==> config.mk <==
export PLATFORM = ihp-sg13g2
export DESIGN_NAME = semiring_reduce_pipe
export DESIGN_NICKNAME = d
export VERILOG_FILES = /design/src/rtl/semiring_reduce_pipe_pkg.sv /design/src/rtl/semiring_reduce_pipe_cell.sv /design/src/rtl/semiring_reduce_pipe.sv
export SDC_FILE = /design/constraint.sdc
export NUM_CORES = 1
export LEC_CHECK = 0
export ABC_AREA = 1
export BUFFER_PORTS_ARGS = -buffer_cell sg13g2_buf_2
export CAP_MARGIN = 10
export CORE_ASPECT_RATIO = 0.5
export CORE_UTILIZATION = 60
export DETAILED_ROUTE_END_ITERATION = 10
export PLACE_DENSITY = 0.79
export SYNTH_ARGS = -nofsm -noshare
export SYNTH_HDL_FRONTEND = slang
export SYNTH_HIERARCHICAL = 1
export SYNTH_SLANG_ARGS = --single-unit
==> constraint.sdc <==
create_clock -name clk -period 3.95 [get_ports clk]
set_clock_uncertainty 0.1 [all_clocks]
set_input_delay 0.1975 -clock clk [delete_from_list [all_inputs] [get_ports clk]]
set_output_delay 0.1975 -clock clk [all_outputs]
set_load 0.01 [all_outputs]
==> src/rtl/semiring_reduce_pipe_pkg.sv <==
// Shared mode encodings and arithmetic helpers for the semiring reduction pipe.
// Helpers work at a fixed 64-bit width; callers truncate the result to W.
package semiring_pkg;

   localparam logic [1:0] MODE_MAXMIN  = 2'd0;
   localparam logic [1:0] MODE_MINMAX  = 2'd1;
   localparam logic [1:0] MODE_MINPLUS = 2'd2;
   localparam logic [1:0] MODE_MAXPLUS = 2'd3;

   localparam int SAT_MAXW = 64;
   localparam logic [SAT_MAXW:0] SAT_ONE = {{SAT_MAXW{1'b0}}, 1'b1};

   // Unsigned add of two w-bit values, clamped to 2^w-1 on carry-out.
   function automatic logic [SAT_MAXW-1:0] sat_add(input logic [SAT_MAXW-1:0] a,
                                                   input logic [SAT_MAXW-1:0] b,
                                                   input int unsigned w);
      logic [SAT_MAXW:0] s;
      logic [SAT_MAXW:0] lim;
      s   = {1'b0, a} + {1'b0, b};
      lim = (SAT_ONE << w) - SAT_ONE;
      return (s > lim) ? lim[SAT_MAXW-1:0] : s[SAT_MAXW-1:0];
   endfunction

   // Modes with even encoding reduce by min (identity all-ones); odd ones reduce by max.
   function automatic logic [SAT_MAXW-1:0] reduce_identity(input logic [1:0] mode);
      return mode[0] ? '0 : '1;
   endfunction

endpackage

==> src/rtl/semiring_reduce_pipe_cell.sv <==
// One semiring operator: the mode's combine op or its reduce op, purely combinational.
module semiring_cell
   import semiring_pkg::*;
#(
   parameter int W = 16
) (
   input  logic [W-1:0] x,
   input  logic [W-1:0] y,
   input  logic [1:0]   mode,
   input  logic         sel_combine,
   output logic [W-1:0] z
);

   logic [W-1:0] mx, mn, sm;

   assign mx = (x > y) ? x : y;
   assign mn = (x < y) ? x : y;
   assign sm = W'(sat_add(SAT_MAXW'(x), SAT_MAXW'(y), W));

   always_comb begin
      z = mn;
      if (sel_combine) begin
         case (mode)
            MODE_MAXMIN: z = mx;
            MODE_MINMAX: z = mn;
            default:     z = sm;
         endcase
      end else begin
         z = mode[0] ? mx : mn;
      end
   end

endmodule

==> src/rtl/semiring_reduce_pipe.sv <==
// Pipelined K-lane semiring dot-product reduction with a global-stall valid/ready pipe.
// Tree nodes live in a heap array: node n has children 2n+1 and 2n+2, leaves at K-1..2K-2.
module semiring_reduce_pipe
   import semiring_pkg::*;
#(
   parameter int W = 16,
   parameter int K = 4
) (
   input  logic           clk,
   input  logic           rst_n,
   input  logic           in_valid,
   output logic           in_ready,
   input  logic [1:0]     in_mode,
   input  logic [K*W-1:0] in_a,
   input  logic [K*W-1:0] in_b,
   input  logic [W-1:0]   in_c,
   input  logic           in_acc_en,
   output logic           out_valid,
   input  logic           out_ready,
   output logic [W-1:0]   out_data,
   output logic [1:0]     out_mode
);

   localparam int LOGK  = $clog2(K);
   localparam int NODES = 2*K - 1;

   logic [LOGK+1:0]           vld_pipe;
   logic [NODES-1:0][W-1:0]   node_d, node_q;
   logic [LOGK:0][1:0]        mode_q;
   logic [LOGK:0][W-1:0]      c_q;
   logic [LOGK:0]             acc_q;
   logic [W-1:0]              seed, fin_z;
   logic                      stall;

   assign out_valid = vld_pipe[LOGK+1];
   assign stall     = out_valid && !out_ready;
   assign in_ready  = !stall;

   genvar i, d, j;
   for (i = 0; i < K; i++) begin : g_comb
      semiring_cell #(.W(W)) u_cell (
         .x(in_a[i*W +: W]), .y(in_b[i*W +: W]), .mode(in_mode),
         .sel_combine(1'b1), .z(node_d[K-1+i]));
   end

   // Level d of the tree consumes the stage that holds level d+1 and its mode.
   for (d = 0; d < LOGK; d++) begin : g_lvl
      for (j = 0; j < (1 << d); j++) begin : g_node
         localparam int N = (1 << d) - 1 + j;
         semiring_cell #(.W(W)) u_cell (
            .x(node_q[2*N+1]), .y(node_q[2*N+2]), .mode(mode_q[LOGK-1-d]),
            .sel_combine(1'b0), .z(node_d[N]));
      end
   end

   assign seed = acc_q[LOGK] ? c_q[LOGK] : W'(reduce_identity(mode_q[LOGK]));

   semiring_cell #(.W(W)) u_final (
      .x(node_q[0]), .y(seed), .mode(mode_q[LOGK]), .sel_combine(1'b0), .z(fin_z));

   always_ff @(posedge clk or negedge rst_n) begin
      if (!rst_n) begin
         vld_pipe <= '0;
         node_q   <= '0;
         mode_q   <= '0;
         c_q      <= '0;
         acc_q    <= '0;
         out_data <= '0;
         out_mode <= '0;
      end else if (!stall) begin
         vld_pipe <= {vld_pipe[LOGK:0], in_valid};
         node_q   <= node_d;
         mode_q   <= {mode_q[LOGK-1:0], in_mode};
         c_q      <= {c_q[LOGK-1:0], in_c};
         acc_q    <= {acc_q[LOGK-1:0], in_acc_en};
         out_data <= fin_z;
         out_mode <= mode_q[LOGK];
      end
   end

endmodule

==> metrics.md, run 1 <==
| Metric | Value |
|---|---|
| Synthesized flop and latch total | about 190 |
| Worst IR Drop VDD | approximately 26,000 µV |
| Antenna Violating Nets Remaining | 0 |
| Num rows | 52 |
| CTS tree | done |
| Max-fanout violation count | 1 |
| CP arrival | 2.93 ns |
| CP required | 4.03 ns |
| Chip height | 234 µm |
| Cell area power density | slightly above 300 nW/µm² |
| # fillers | 4,426 |
| Worst Setup SP | mode_q[4] |
| Top cells by area, synth | dfrbpq_1 20%, nand2_2 16%, nand2_1 14% |
| Setup TNS | 0 ns |
| Crit path cell chain | nand2b_1, buf_1, buf_1, o21ai_1, nand2_1, nand2b_2, nand3_1, o21ai_1, nand2_1, nand3_1, nand2_1, nand2_1, a22oi_1, nand3_1, nand2_2, buf_1, buf_1, o21ai_1, o21ai_1, nand2_2, nand2_2, nand2_1 |
| Commonest register cell after synthesis | dfrbpq_1 |
| Routed length per placed instance | 21.6 µm |
| Core footprint | just under 80,000 µm² |
| Residual DRC | 0 |
| Via-to-Cell Ratio | about 6.0 |
| RSZ-0062 raised after global routing | no |
| Number of global-route vias before repair | 25,996 |
| CP top delay family | simple AND/OR/NAND/NOR gates |
| Seq/Total Area, Yosys | 19.6% |
| Status | finished with violations |
| Ys Warns | 11 |
| Mean area per synthesized cell | around 11 µm² |
| First-pass GRT wire length | ~160,000 µm |
| Share of layout cells above drive strength 1 | around a quarter |
| Routed WL | between 90,000 and 100,000 µm |
| Commonest cells after routing, fill and taps aside | 904 x nand2_1, 701 x nand2_2, 464 x nor2_1 |
| FF+latch area | 9360 µm² |
| N_diodes | 0 |
| Post-CTS resize count | 0 |
| Slowest stage delay, CP | 0.25 ns |
| CP startpoint kind | flop |
| TritonRoute pass-1 iters | 5 |
| Worst-margin pin slew | 0.494 ns |
| RR Endpoint | out_data[7] |
| Critical path endpoint | out_data[7] |
| Final setup fails | 0 |
| Cts bufs inserted | between 40 and 50 |
| TAP cells | 0 |
| Maxcap violations | 0 |
| CP max FO | 8 |
| Crit Path Category | reg2reg |
| Syn Inst Count | approximately 4,300 |
| Highest Clock Rate | between 300 and 400 MHz |
| R2r worst-path depth | 22 |
| CTS H-Tree Depth | 5 |
| Slowest-stage cell, CP | dfrbpq_1 |
| Final hold violation count | 0 |
| Mapped Area | approximately 48,000 µm² |
| Worst Hold Class | reg2reg |
| Leak | just over 2000 nW |
| Distinct cells, synth | 32 |
| Fin crit share | 72.1% |
| Vias | 27,390 |
| Commonest non-fill, non-tap cell in the layout | nand2_1 |
| Iter 0 DRT Violations | approximately 1,900 |
| Largest area contributor in the synthesized netlist | dfrbpq_1 |
| Syn-to-layout area delta | 3.97% |
| CTS root buf | buf_16 |
| Placer Congestion | ~0.53 |
| DP HPWL | 80,500 µm |
| GRT Residual Overflow | 0 |
| Starting density of the core | between 60 and 70% |
| Slew headroom | 80.3% |
| Initial antenna violation count | 0 |
| Largest net degree at the start of global routing | 20 |
| Die W | between 400 and 500 µm |
| PortBufs | 170 |
| Die area | approximately 100,000 µm² |
| WP depth | 22 |
| Most used cell, CP | nand2_1 |
| Tmin final | around 2.8 ns |
| Clock slew at reported path FFs | approximately 0.020 ns |
| Gr usage total | 12.4% |
| R2r startpoint | mode_q[4] |
| Violated checks | fanout limit |
| Multi-input gate area in the final layout | 31,800 µm² |
| Clock sink count | 191 |
| Fin. max-slew vios | 0 |
| R2R Setup Slk | around 1.1 ns |
| CP Buf/Inv Count | 4 |
| Power, Total | 0.0154 W |
| CP Capture Type | flop |
| Fin nets | ~4,700 |
| Worst skew pair latency | about 0.3 ns |
| # IOs | around 170 |
| Synth top area share | a little under 20% |
| Clock Path Buffers | 3 |
-- logic make-up after synthesis --
group / share of synthesized area, %
multiplexers: 0.305
flip-flops: 19.6
buffers and inverters: 13.7
other: 0.0305
AND/OR/NAND/NOR: 46.7
XOR/XNOR: 3.41
AO/OA/AOI/OAI: 16.3
-- where the power goes --
| part | switching, W | total (W) | internal [W] |
|---|---|---|---|
| Sequential | 0.000621 | 0.00435 | 0.00373 |
| Clock | 0.000738 | 0.00254 | 0.00180 |
| Combinational | 0.00546 | 0.00851 | 0.00305 |
-- stage by stage --
stage | std cells | area [µm²] | util, % | hold WS, ns | worst slack, ns
final | 4579 | 49600 | 63.4 | 0.183 | 1.10
after global routing | 4579 | 49600 | 63.4 | 0.193 | 0.843
after CTS | 4579 | 49600 | 63.4 | 0.178 | 1.12
after detailed placement | 4508 | 47000 | 60.1 | 0.178 | 1.18
after global placement | 4508 | 47000 | 60.1 | 0.174 | 1.26
after floorplan | 4280 | 47800 | - | 0.163 | 1.80
-- per-layer routing --
layer	share of wire (%)	GRT usage, %	wire length, µm
Metal2	52	31.2	51200
Metal5	0.020	0	20
Metal4	5.3	0.483	5250
Metal3	43	19.3	42700
-- worst min-delay path by stage --
stage | from | end | slack [ns] | depth (start not counted)
finish | c_q[31] | c_q[47] | 0.18 | 2
global route | c_q[20] | c_q[36] | 0.19 | 2
CTS | c_q[21] | c_q[37] | 0.18 | 2
detailed placement | vld_pipe[1] | vld_pipe[2] | 0.18 | 2
global placement | vld_pipe[1] | vld_pipe[2] | 0.17 | 2
floorplan | vld_pipe[2] | vld_pipe[3] | 0.16 | 1
-- repair_timing --
action                                  4_1_cts  5_1_grt
endpoints found under the setup margin        0        0
endpoints found under the hold margin        21        0
setup buffers                                 0        0
hold buffers                                 21        0
-- final cells by class --
cell class	instances	share of cell area, %
Clock buffer	49	4.49
Clock inverter	1	0.0110
Inverter	402	4.43
Multi-Input combinational cell	3453	64.1
Sequential cell	191	18.9
Tie cell	24	0.351
Timing Repair Buffer	459	7.73
-- cells in the mapped netlist, types with 8 or more instances --
library cell     n
nor3_1          16
nor2_2          24
xor2_1          24
nand3_1        294
inv_1          400
nand2_1        904
nor2b_1         32
nand2_2        701
nand2b_2        40
a21oi_2        104
buf_1           17
nand2b_1        42
buf_4           42
dfrbpq_1       191
a22oi_1         32
and2_1           8
nand4_1         16
a21o_1           8
nor2_1         464
o21ai_1        360
mux2_1           8
dlygate4sd2_1    8
buf_16          28
a21oi_1        280
nand3b_1         8
buf_2           35
buf_8           80
xnor2_1         88
-- sequential cells by signal, summed over array words and instances, names as in the netlist --
register,count
mode_q,6
out_data,16
node_q,112
out_mode,2
acc_q,3
vld_pipe,4
c_q,48
-- worst register-to-register path: stages (launching register included) --
cell and delay [ns]:
dfrbpq_1 0.25, nand2b_1 0.16, buf_1 0.14, buf_1 0.18, o21ai_1 0.19, nand2_1 0.12
nand2b_2 0.12, nand3_1 0.07, o21ai_1 0.05, nand2_1 0.05, nand3_1 0.08, nand2_1 0.05
nand2_1 0.05, a22oi_1 0.10, nand3_1 0.20, nand2_2 0.10, buf_1 0.15, buf_1 0.17
o21ai_1 0.12, o21ai_1 0.13, nand2_2 0.08, nand2_2 0.04, nand2_1 0.05
(Power assumes the default switching activity.)
==> run 2: changes to the inputs <==
==> constraint.sdc (replaced) <==
create_clock -name clk -period 2.7 [get_ports clk]
set_clock_uncertainty 0.1 [all_clocks]
set_input_delay 0.135 -clock clk [delete_from_list [all_inputs] [get_ports clk]]
set_output_delay 0.135 -clock clk [all_outputs]
set_load 0.01 [all_outputs]
==> metrics.md, run 2 (synthesized netlist as in run 1, its figures left out) <==
| Metric | Value |
|---|---|
| Crit path cell chain | inv_2, buf_1, o21ai_1, nor2_1, nand2b_2, nand3_1, o21ai_1, nand2_1, nand3_1, nand2_1, nand2_1, a22oi_1, nand3_1, buf_2, buf_2, o21ai_1, a21oi_1, o21ai_1, nand2_2, nand2_2, nand2_1 |
| Residual DRC | 0 |
| Comb power frac | 55.6% |
| First-pass GRT wire length | between 150,000 and 200,000 µm |
| Sequential share of power | between 20% and 30% |
| Antenna Violating Nets Remaining | 0 |
| DP HPWL | just over 80,000 µm |
| Metal2 wire length | approximately 51,000 µm |
| CP arrival | 2.57 ns |
| # IOs | approximately 170 |
| CTS H-Tree Depth | 5 |
| Slowest stage delay, CP | around 0.27 ns |
| Status | finished with violations |
| Highest Clock Rate | 403 MHz |
| PortBufs | 170 |
| Max reg flops | 112 |
| Largest net degree at the start of global routing | 20 |
| CP top delay family | simple AND/OR/NAND/NOR gates |
| Slowest-stage cell, CP | o21ai_1 |
| Worst hold start | out_ready |
| Violated checks | fanout limit |
| Biggest register | node_q |
| Clock Path Buffers | 3 |
| RR Endpoint | out_data[6] |
| Clock Power Share | 16.3% |
| R2R Setup Slk | between 0.2 and 0.25 ns |
| Metal3 WL | approximately 43,000 µm |
| Routed WL | roughly 100,000 µm |
| Switching part of the total | between 40% and 50% |
| Syn-to-layout area delta | 4.40% |
| Cts bufs inserted | between 40 and 50 |
| Worst skew pair latency | around 0.30 ns |
| Fin. max-slew vios | 0 |
| Max-fanout violation count | 1 |
| Share of layout cells above drive strength 1 | 24.0% |
| Die area | 102,000 µm² |
| Commonest cells after routing, fill and taps aside | 903 x nand2_1, 702 x nand2_2, 464 x nor2_1 |
| Worst-margin pin slew | ~0.52 ns |
| Switching pwr | between 0.01 and 0.015 W |
| Gr usage total | between 10 and 15% |
| Wire length on Metal4 | approximately 5900 µm |
| Leak | between 2000 and 2500 nW |
| R2r startpoint | acc_q[2] |
| Final hold slack | about 0.11 ns |
| CP Capture Type | flop |
| Worst Hold Class | in2reg |
| Die W | 434 µm |
| Routed length per placed instance | between 20 and 25 µm |
| Chip height | between 200 and 250 µm |
| Number of global-route vias before repair | 26,342 |
| Power Internal | 0.0126 W |
| CP Buf/Inv Count | 4 |
| CP max FO | 8 |
| TAP cells | 0 |
| CTS root buf | buf_16 |
| TritonRoute pass-1 iters | 5 |
| Cell area power density | 455 nW/µm² |
| Slew headroom | approximately four fifths |
| R2r worst-path depth | 21 |
| Iter 0 DRT Violations | between 1,500 and 2,000 |
| CP startpoint kind | flop |
| Worst hold stages | 5 |
| Clock slew at reported path FFs | around 0.02 ns |
| GRT Residual Overflow | 0 |
| Top Layer Used | Metal5 |
| Crit Path Category | reg2reg |
| Core footprint | 78,200 µm² |
| Final hold violation count | 0 |
| Maxcap violations | 0 |
| Commonest non-fill, non-tap cell in the layout | nand2_1 |
| Starting density of the core | 60.9% |
| Biggest regs | node_q (112), c_q (48), out_data (16) |
| Num rows | between 50 and 60 |
| Power, Total | 0.0226 W |
| Clock sink count | 191 |
| N_diodes | 0 |
| CP required | around 2.8 ns |
| Fin crit share | about nine tenths |
| Initial antenna violation count | 0 |
| Final setup fails | 0 |
| Via-to-Cell Ratio | around 6.0 |
| Worst IR Drop VDD | about 14,000 µV |
| Fin nets | approximately 4,800 |
| Tmin final | about 2.5 ns |
| Vias | approximately 27,000 |
| WHS Endpoint | out_data[14] |
| CTS tree | done |
| Placer Congestion | 0.515 |
==> run 2: cell count changes in the layout (fill, tap and decap cells not counted), sizes merged <==
cell	before	now
dlygate4sd3	21	19
buf	487	515
==> run 2: cell type report <==
| cell class | instances | area (µm²) |
|---|---|---|
| fill | 4369 | 28500 |
| inverter | 402 | 2200 |
| sequential | 191 | 9360 |
| timing repair buffer | 485 | 4030 |
| multi-input combinational | 3453 | 31800 |
| tie | 24 | 174 |
| clock buffer | 49 | 2220 |
| clock inverter | 1 | 5.44 |
==> run 2: worst max-delay path by stage <==
stage	startpoint	depth (start not counted)	to	slack, ns
after detailed placement	acc_q[2]	22	out_data[0]	0.21
after global routing	acc_q[2]	21	out_data[0]	-0.01
after CTS	acc_q[2]	22	out_data[0]	0.19
after global placement	acc_q[2]	24	out_data[1]	0.31
after floorplan	mode_q[4]	24	out_data[9]	0.55
final	acc_q[2]	21	out_data[6]	0.22
==> run 2: repair_timing <==
action                                 CTS  global route
endpoints found under the hold margin   19             0
hold buffers                            19             0
setup endpoints to repair                0            10
setup buffers                            0             2
resized for setup                        0             6
==> run 2: worst reg2reg max path, stage by stage, from the launching register on <==
cell and delay, ns:
dfrbpq_1 0.19, inv_2 0.05, buf_1 0.15, o21ai_1 0.27
nor2_1 0.11, nand2b_2 0.16, nand3_1 0.06, o21ai_1 0.06
nand2_1 0.05, nand3_1 0.07, nand2_1 0.05, nand2_1 0.05
a22oi_1 0.10, nand3_1 0.17, buf_2 0.16, buf_2 0.12
o21ai_1 0.13, a21oi_1 0.10, o21ai_1 0.07, nand2_2 0.07
nand2_2 0.04, nand2_1 0.06
==> run 2: metal layers <==
metal / global-route usage, % / up-vias
Metal2: 31.2 / 12226
Metal1: - / 14299
Metal5: 0 / -
Metal4: 0.411 / 6
Metal3: 19.6 / 958
==> run 2: metrics by stage <==
step                      setup TNS [ns]  instance area (µm²)  worst slack, ns  utilization, %  cells
after floorplan                        0                47800            0.547               -   4280
after global placement                 0                47200            0.312            60.3   4534
after detailed placement               0                47200            0.209            60.3   4534
after CTS                              0                49700            0.195            63.6   4603
after global routing             -0.0133                49800          -0.0133            63.6   4605
final                                  0                49800            0.218            63.6   4605
==> run 2: power groups by stage <==
stage	sequential [W]	combinational (W)	clock (W)
floorplan	0.00603	0.0110	0
global placement	0.00631	0.0118	0
detailed placement	0.00635	0.0122	0
CTS	0.00634	0.0123	0.00369
global route	0.00647	0.0140	0.00383
finish	0.00636	0.0126	0.00370
==> run 3: changes to the inputs <==
--- a/config.mk
+++ b/config.mk
@@ -5,13 +5,12 @@
 export SDC_FILE = /design/constraint.sdc
 export NUM_CORES = 1
 export LEC_CHECK = 0
-export ABC_AREA = 1
 export BUFFER_PORTS_ARGS = -buffer_cell sg13g2_buf_2
 export CAP_MARGIN = 10
 export CORE_ASPECT_RATIO = 0.5
 export CORE_UTILIZATION = 60
 export DETAILED_ROUTE_END_ITERATION = 10
-export PLACE_DENSITY = 0.79
+export PLACE_DENSITY = 0.8
 export SYNTH_ARGS = -nofsm -noshare
 export SYNTH_HDL_FRONTEND = slang
 export SYNTH_HIERARCHICAL = 1
==> metrics.md, run 3 <==
| Metric | Value |
|---|---|
| Mapped Area | approximately 37,000 µm² |
| Post-synth top cells | 296 x nand2_1, 280 x nor2_1, 238 x mux2_1, 224 x inv_1, 216 x o21ai_1 |
| Post-synthesis mux area share | roughly 12% |
| CTS tree | done |
| Num rows | 46 |
| Final hold violation count | 0 |
| Largest area contributor in the synthesized netlist | dfrbpq_1 |
| Clock slew at reported path FFs | 0.02 ns |
| Synthesized flop and latch total | roughly 190 |
| Syn Inst Count | 2,811 |
| Tmin final | 2.61 ns |
| Crit Path Category | reg2reg |
| RSZ-0062 raised after global routing | yes |
| Worst-margin pin slew | around 0.63 ns |
| Synth top area share | between 20% and 30% |
| Top-count cell post-synth | nand2_1 |
| # placed instances | roughly 3,200 |
| Cts bufs inserted | just under 50 |
| Largest net degree at the start of global routing | 17 |
| Clock sink count | roughly 190 |
| Antenna Violating Nets Remaining | 0 |
| Starting density of the core | between 60% and 70% |
| Power, Total | just under 0.02 W |
| Fin crit share | between 90 and 100% |
| Mean area per synthesized cell | between 10 and 15 µm² |
| CTS root buf | buf_16 |
| Syn-to-layout area delta | 12.3% |
| Chip height | about 210 µm |
| Final setup fails | 0 |
| Non-Filler Instances | 3,234 |
| Setup ws final | between 0.09 and 0.1 ns |
| CP startpoint kind | flop |
| Die W | 388 µm |
| CP Capture Type | flop |
| CP required | 2.78 ns |
| Via-to-Cell Ratio | 6.92 |
| Post-route cell area | 41,900 µm² |
| Leak | approximately 1500 nW |
| First-pass GRT wire length | 134,000 µm |
| PortBufs | 170 |
| Routed length per placed instance | between 20 and 30 µm |
| Number of global-route vias before repair | ~21,000 |
| DP Worst Slack | between 0.005 and 0.006 ns |
| Cell area power density | between 400 and 500 nW/µm² |
| Commonest cells after routing, fill and taps aside | 296 x nand2_1, 280 x nor2_1, 238 x mux2_1 |
| Highest Clock Rate | ~380 MHz |
| Worst IR Drop VDD | around 29,000 µV |
| Slew headroom | 74.9% |
| Largest family of logic cells by synthesized area | simple AND/OR/NAND/NOR gates |
| Ys Warns | 11 |
| N_diodes | 0 |
| Slowest stage delay, CP | 0.26 ns |
| Placer Congestion | between 0.5 and 0.6 |
| Worst Hold Class | in2async |
| DP Area | 39,200 µm² |
| Maxcap violations | 0 |
| Vias | roughly 22,000 |
| Commonest non-fill, non-tap cell in the layout | nand2_1 |
| Share of layout cells above drive strength 1 | under 10% |
| Commonest register cell after synthesis | dfrbpq_1 |
| Max-fanout violation count | 1 |
| R2R Setup Slk | 0.09 ns |
| Fin. max-slew vios | 0 |
| Status | finished with violations |
| Biggest regs | node_q (112), c_q (48), out_data (16) |
| Top cells by area, synth | dfrbpq_1 25%, mux2_1 12%, a221oi_1 7.2% |
| Initial antenna violation count | 0 |
| GRT Residual Overflow | 0 |
| Residual DRC | 0 |
| Seq/Total Area, Yosys | 25.1% |
| Clock Path Buffers | 3 |
| DP HPWL | 68,700 µm |
| Simple-Gate Fraction of Synth Area | 28.5% |
| Max reg flops | 112 |
| Gr usage total | 13.1% |
| Die area | between 80,000 and 90,000 µm² |
| CTS H-Tree Depth | 5 |
| Worst skew pair latency | about 0.3 ns |
| Iter 0 DRT Violations | 1,567 |
| TAP cells | 0 |
| Core footprint | approximately 60,000 µm² |
| TritonRoute pass-1 iters | 5 |
| Util after Layout | 68.5% |
| Slowest-stage cell, CP | nor4_1 |
| Xor and xnor fraction of the mapped netlist area | ~8% |
| Compound-Gate Fraction of Synth Area | 19.1% |
| Fin nets | between 3,000 and 4,000 |
| Distinct cells, synth | 34 |
| Violated checks | fanout limit |
| Crit path cell chain | nor2_2, buf_1, a21o_1, nor3_1, nor4_1, o21ai_1, a22oi_1, buf_2, nand4_1, and4_1, nor2_1, mux2_1, nor4_2, a221oi_1, mux2_1 |
| Most used cell, CP | mux2_1 |
| Biggest register | node_q |
| # IOs | 171 |
| CP arrival | around 2.7 ns |
| Routed WL | roughly 86,000 µm |
| CP max FO | 6 |
run 3: changes by cell type in the layout (fill, tap and decap cells not counted), sizes merged, moves of 56 or more:
cell and delta:
nor3 +56, a21oi -240, a221oi +184, mux2 +230, nand2 -1309, o21ai -144
nand3 -142, nor2 -191, xor2 +88, and2 +56, inv -178
run 3: area by class of cell:
class / instances / area, µm²
Inverter: 224 / 1220
Tie cell: 40 / 290
Sequential cell: 191 / 9360
Timing Repair Buffer: 432 / 3670
Clock buffer: 49 / 2220
Clock inverter: 1 / 5.44
Fill cell: 3032 / 19300
Multi-Input combinational cell: 2297 / 25200
run 3: cells by family (layout without fill, tap and decap cells):
| group | count (synthesis) | after routing |
|---|---|---|
| buffers and inverters | 321 | 706 |
| XOR/XNOR | 208 | 208 |
| AO/OA/AOI/OAI | 648 | 648 |
| flip-flops | 191 | 191 |
| AND/OR/NAND/NOR | 1203 | 1203 |
| multiplexers | 238 | 238 |
| other | 2 | 40 |
run 3: per-stage QoR:
| stage | hold slack [ns] | setup TNS (ns) |
|---|---|---|
| floorplan | 0.132 | 0 |
| global placement | 0.183 | 0 |
| detailed placement | 0.191 | 0 |
| CTS | 0.0242 | 0 |
| global route | 0.0271 | -0.155 |
| finish | 0.0300 | 0 |
run 3: power by group:
part / internal (W) / switching, W
clock: 0.00263 / 0.00105
sequential: 0.00536 / 0.000818
combinational: 0.00433 / 0.00563
run 3: path summary, 6_finish.rpt:
kind / depth (start not counted) / start / endpoint
worst min register to register: 1 / vld_pipe[2] / vld_pipe[3]
worst max-delay path: 15 / acc_q[2] / out_data[10]
worst min-delay path: 1 / rst_n / node_q[54]
min in group clk: 4 / in_a[48] / node_q[96]
worst max register to register: 15 / acc_q[2] / out_data[10]
max in group asynchronous: 4 / rst_n / acc_q[0]
run 3: what timing repair did:
action	CTS	global route
setup buffers	0	16
setup endpoints to repair	2	11
hold buffers	18	0
gates resized for setup	1	9
hold endpoints to repair	18	0
pin swaps	2	10
run 3: worst max-delay path, delay by kind of cell (launching register included):
family | cells | cell delay (ns)
simple gates | 7 | 1.05
compound gates | 4 | 0.53
mux | 2 | 0.32
buf+inv | 2 | 0.28
flops | 1 | 0.22
run 3: routing by layer:
metal / wire [µm] / global-route usage (%)
Metal3: 36900 / 20.8
Metal2: 42500 / 32.1
Metal5: 108 / 0
Metal4: 6170 / 0.543
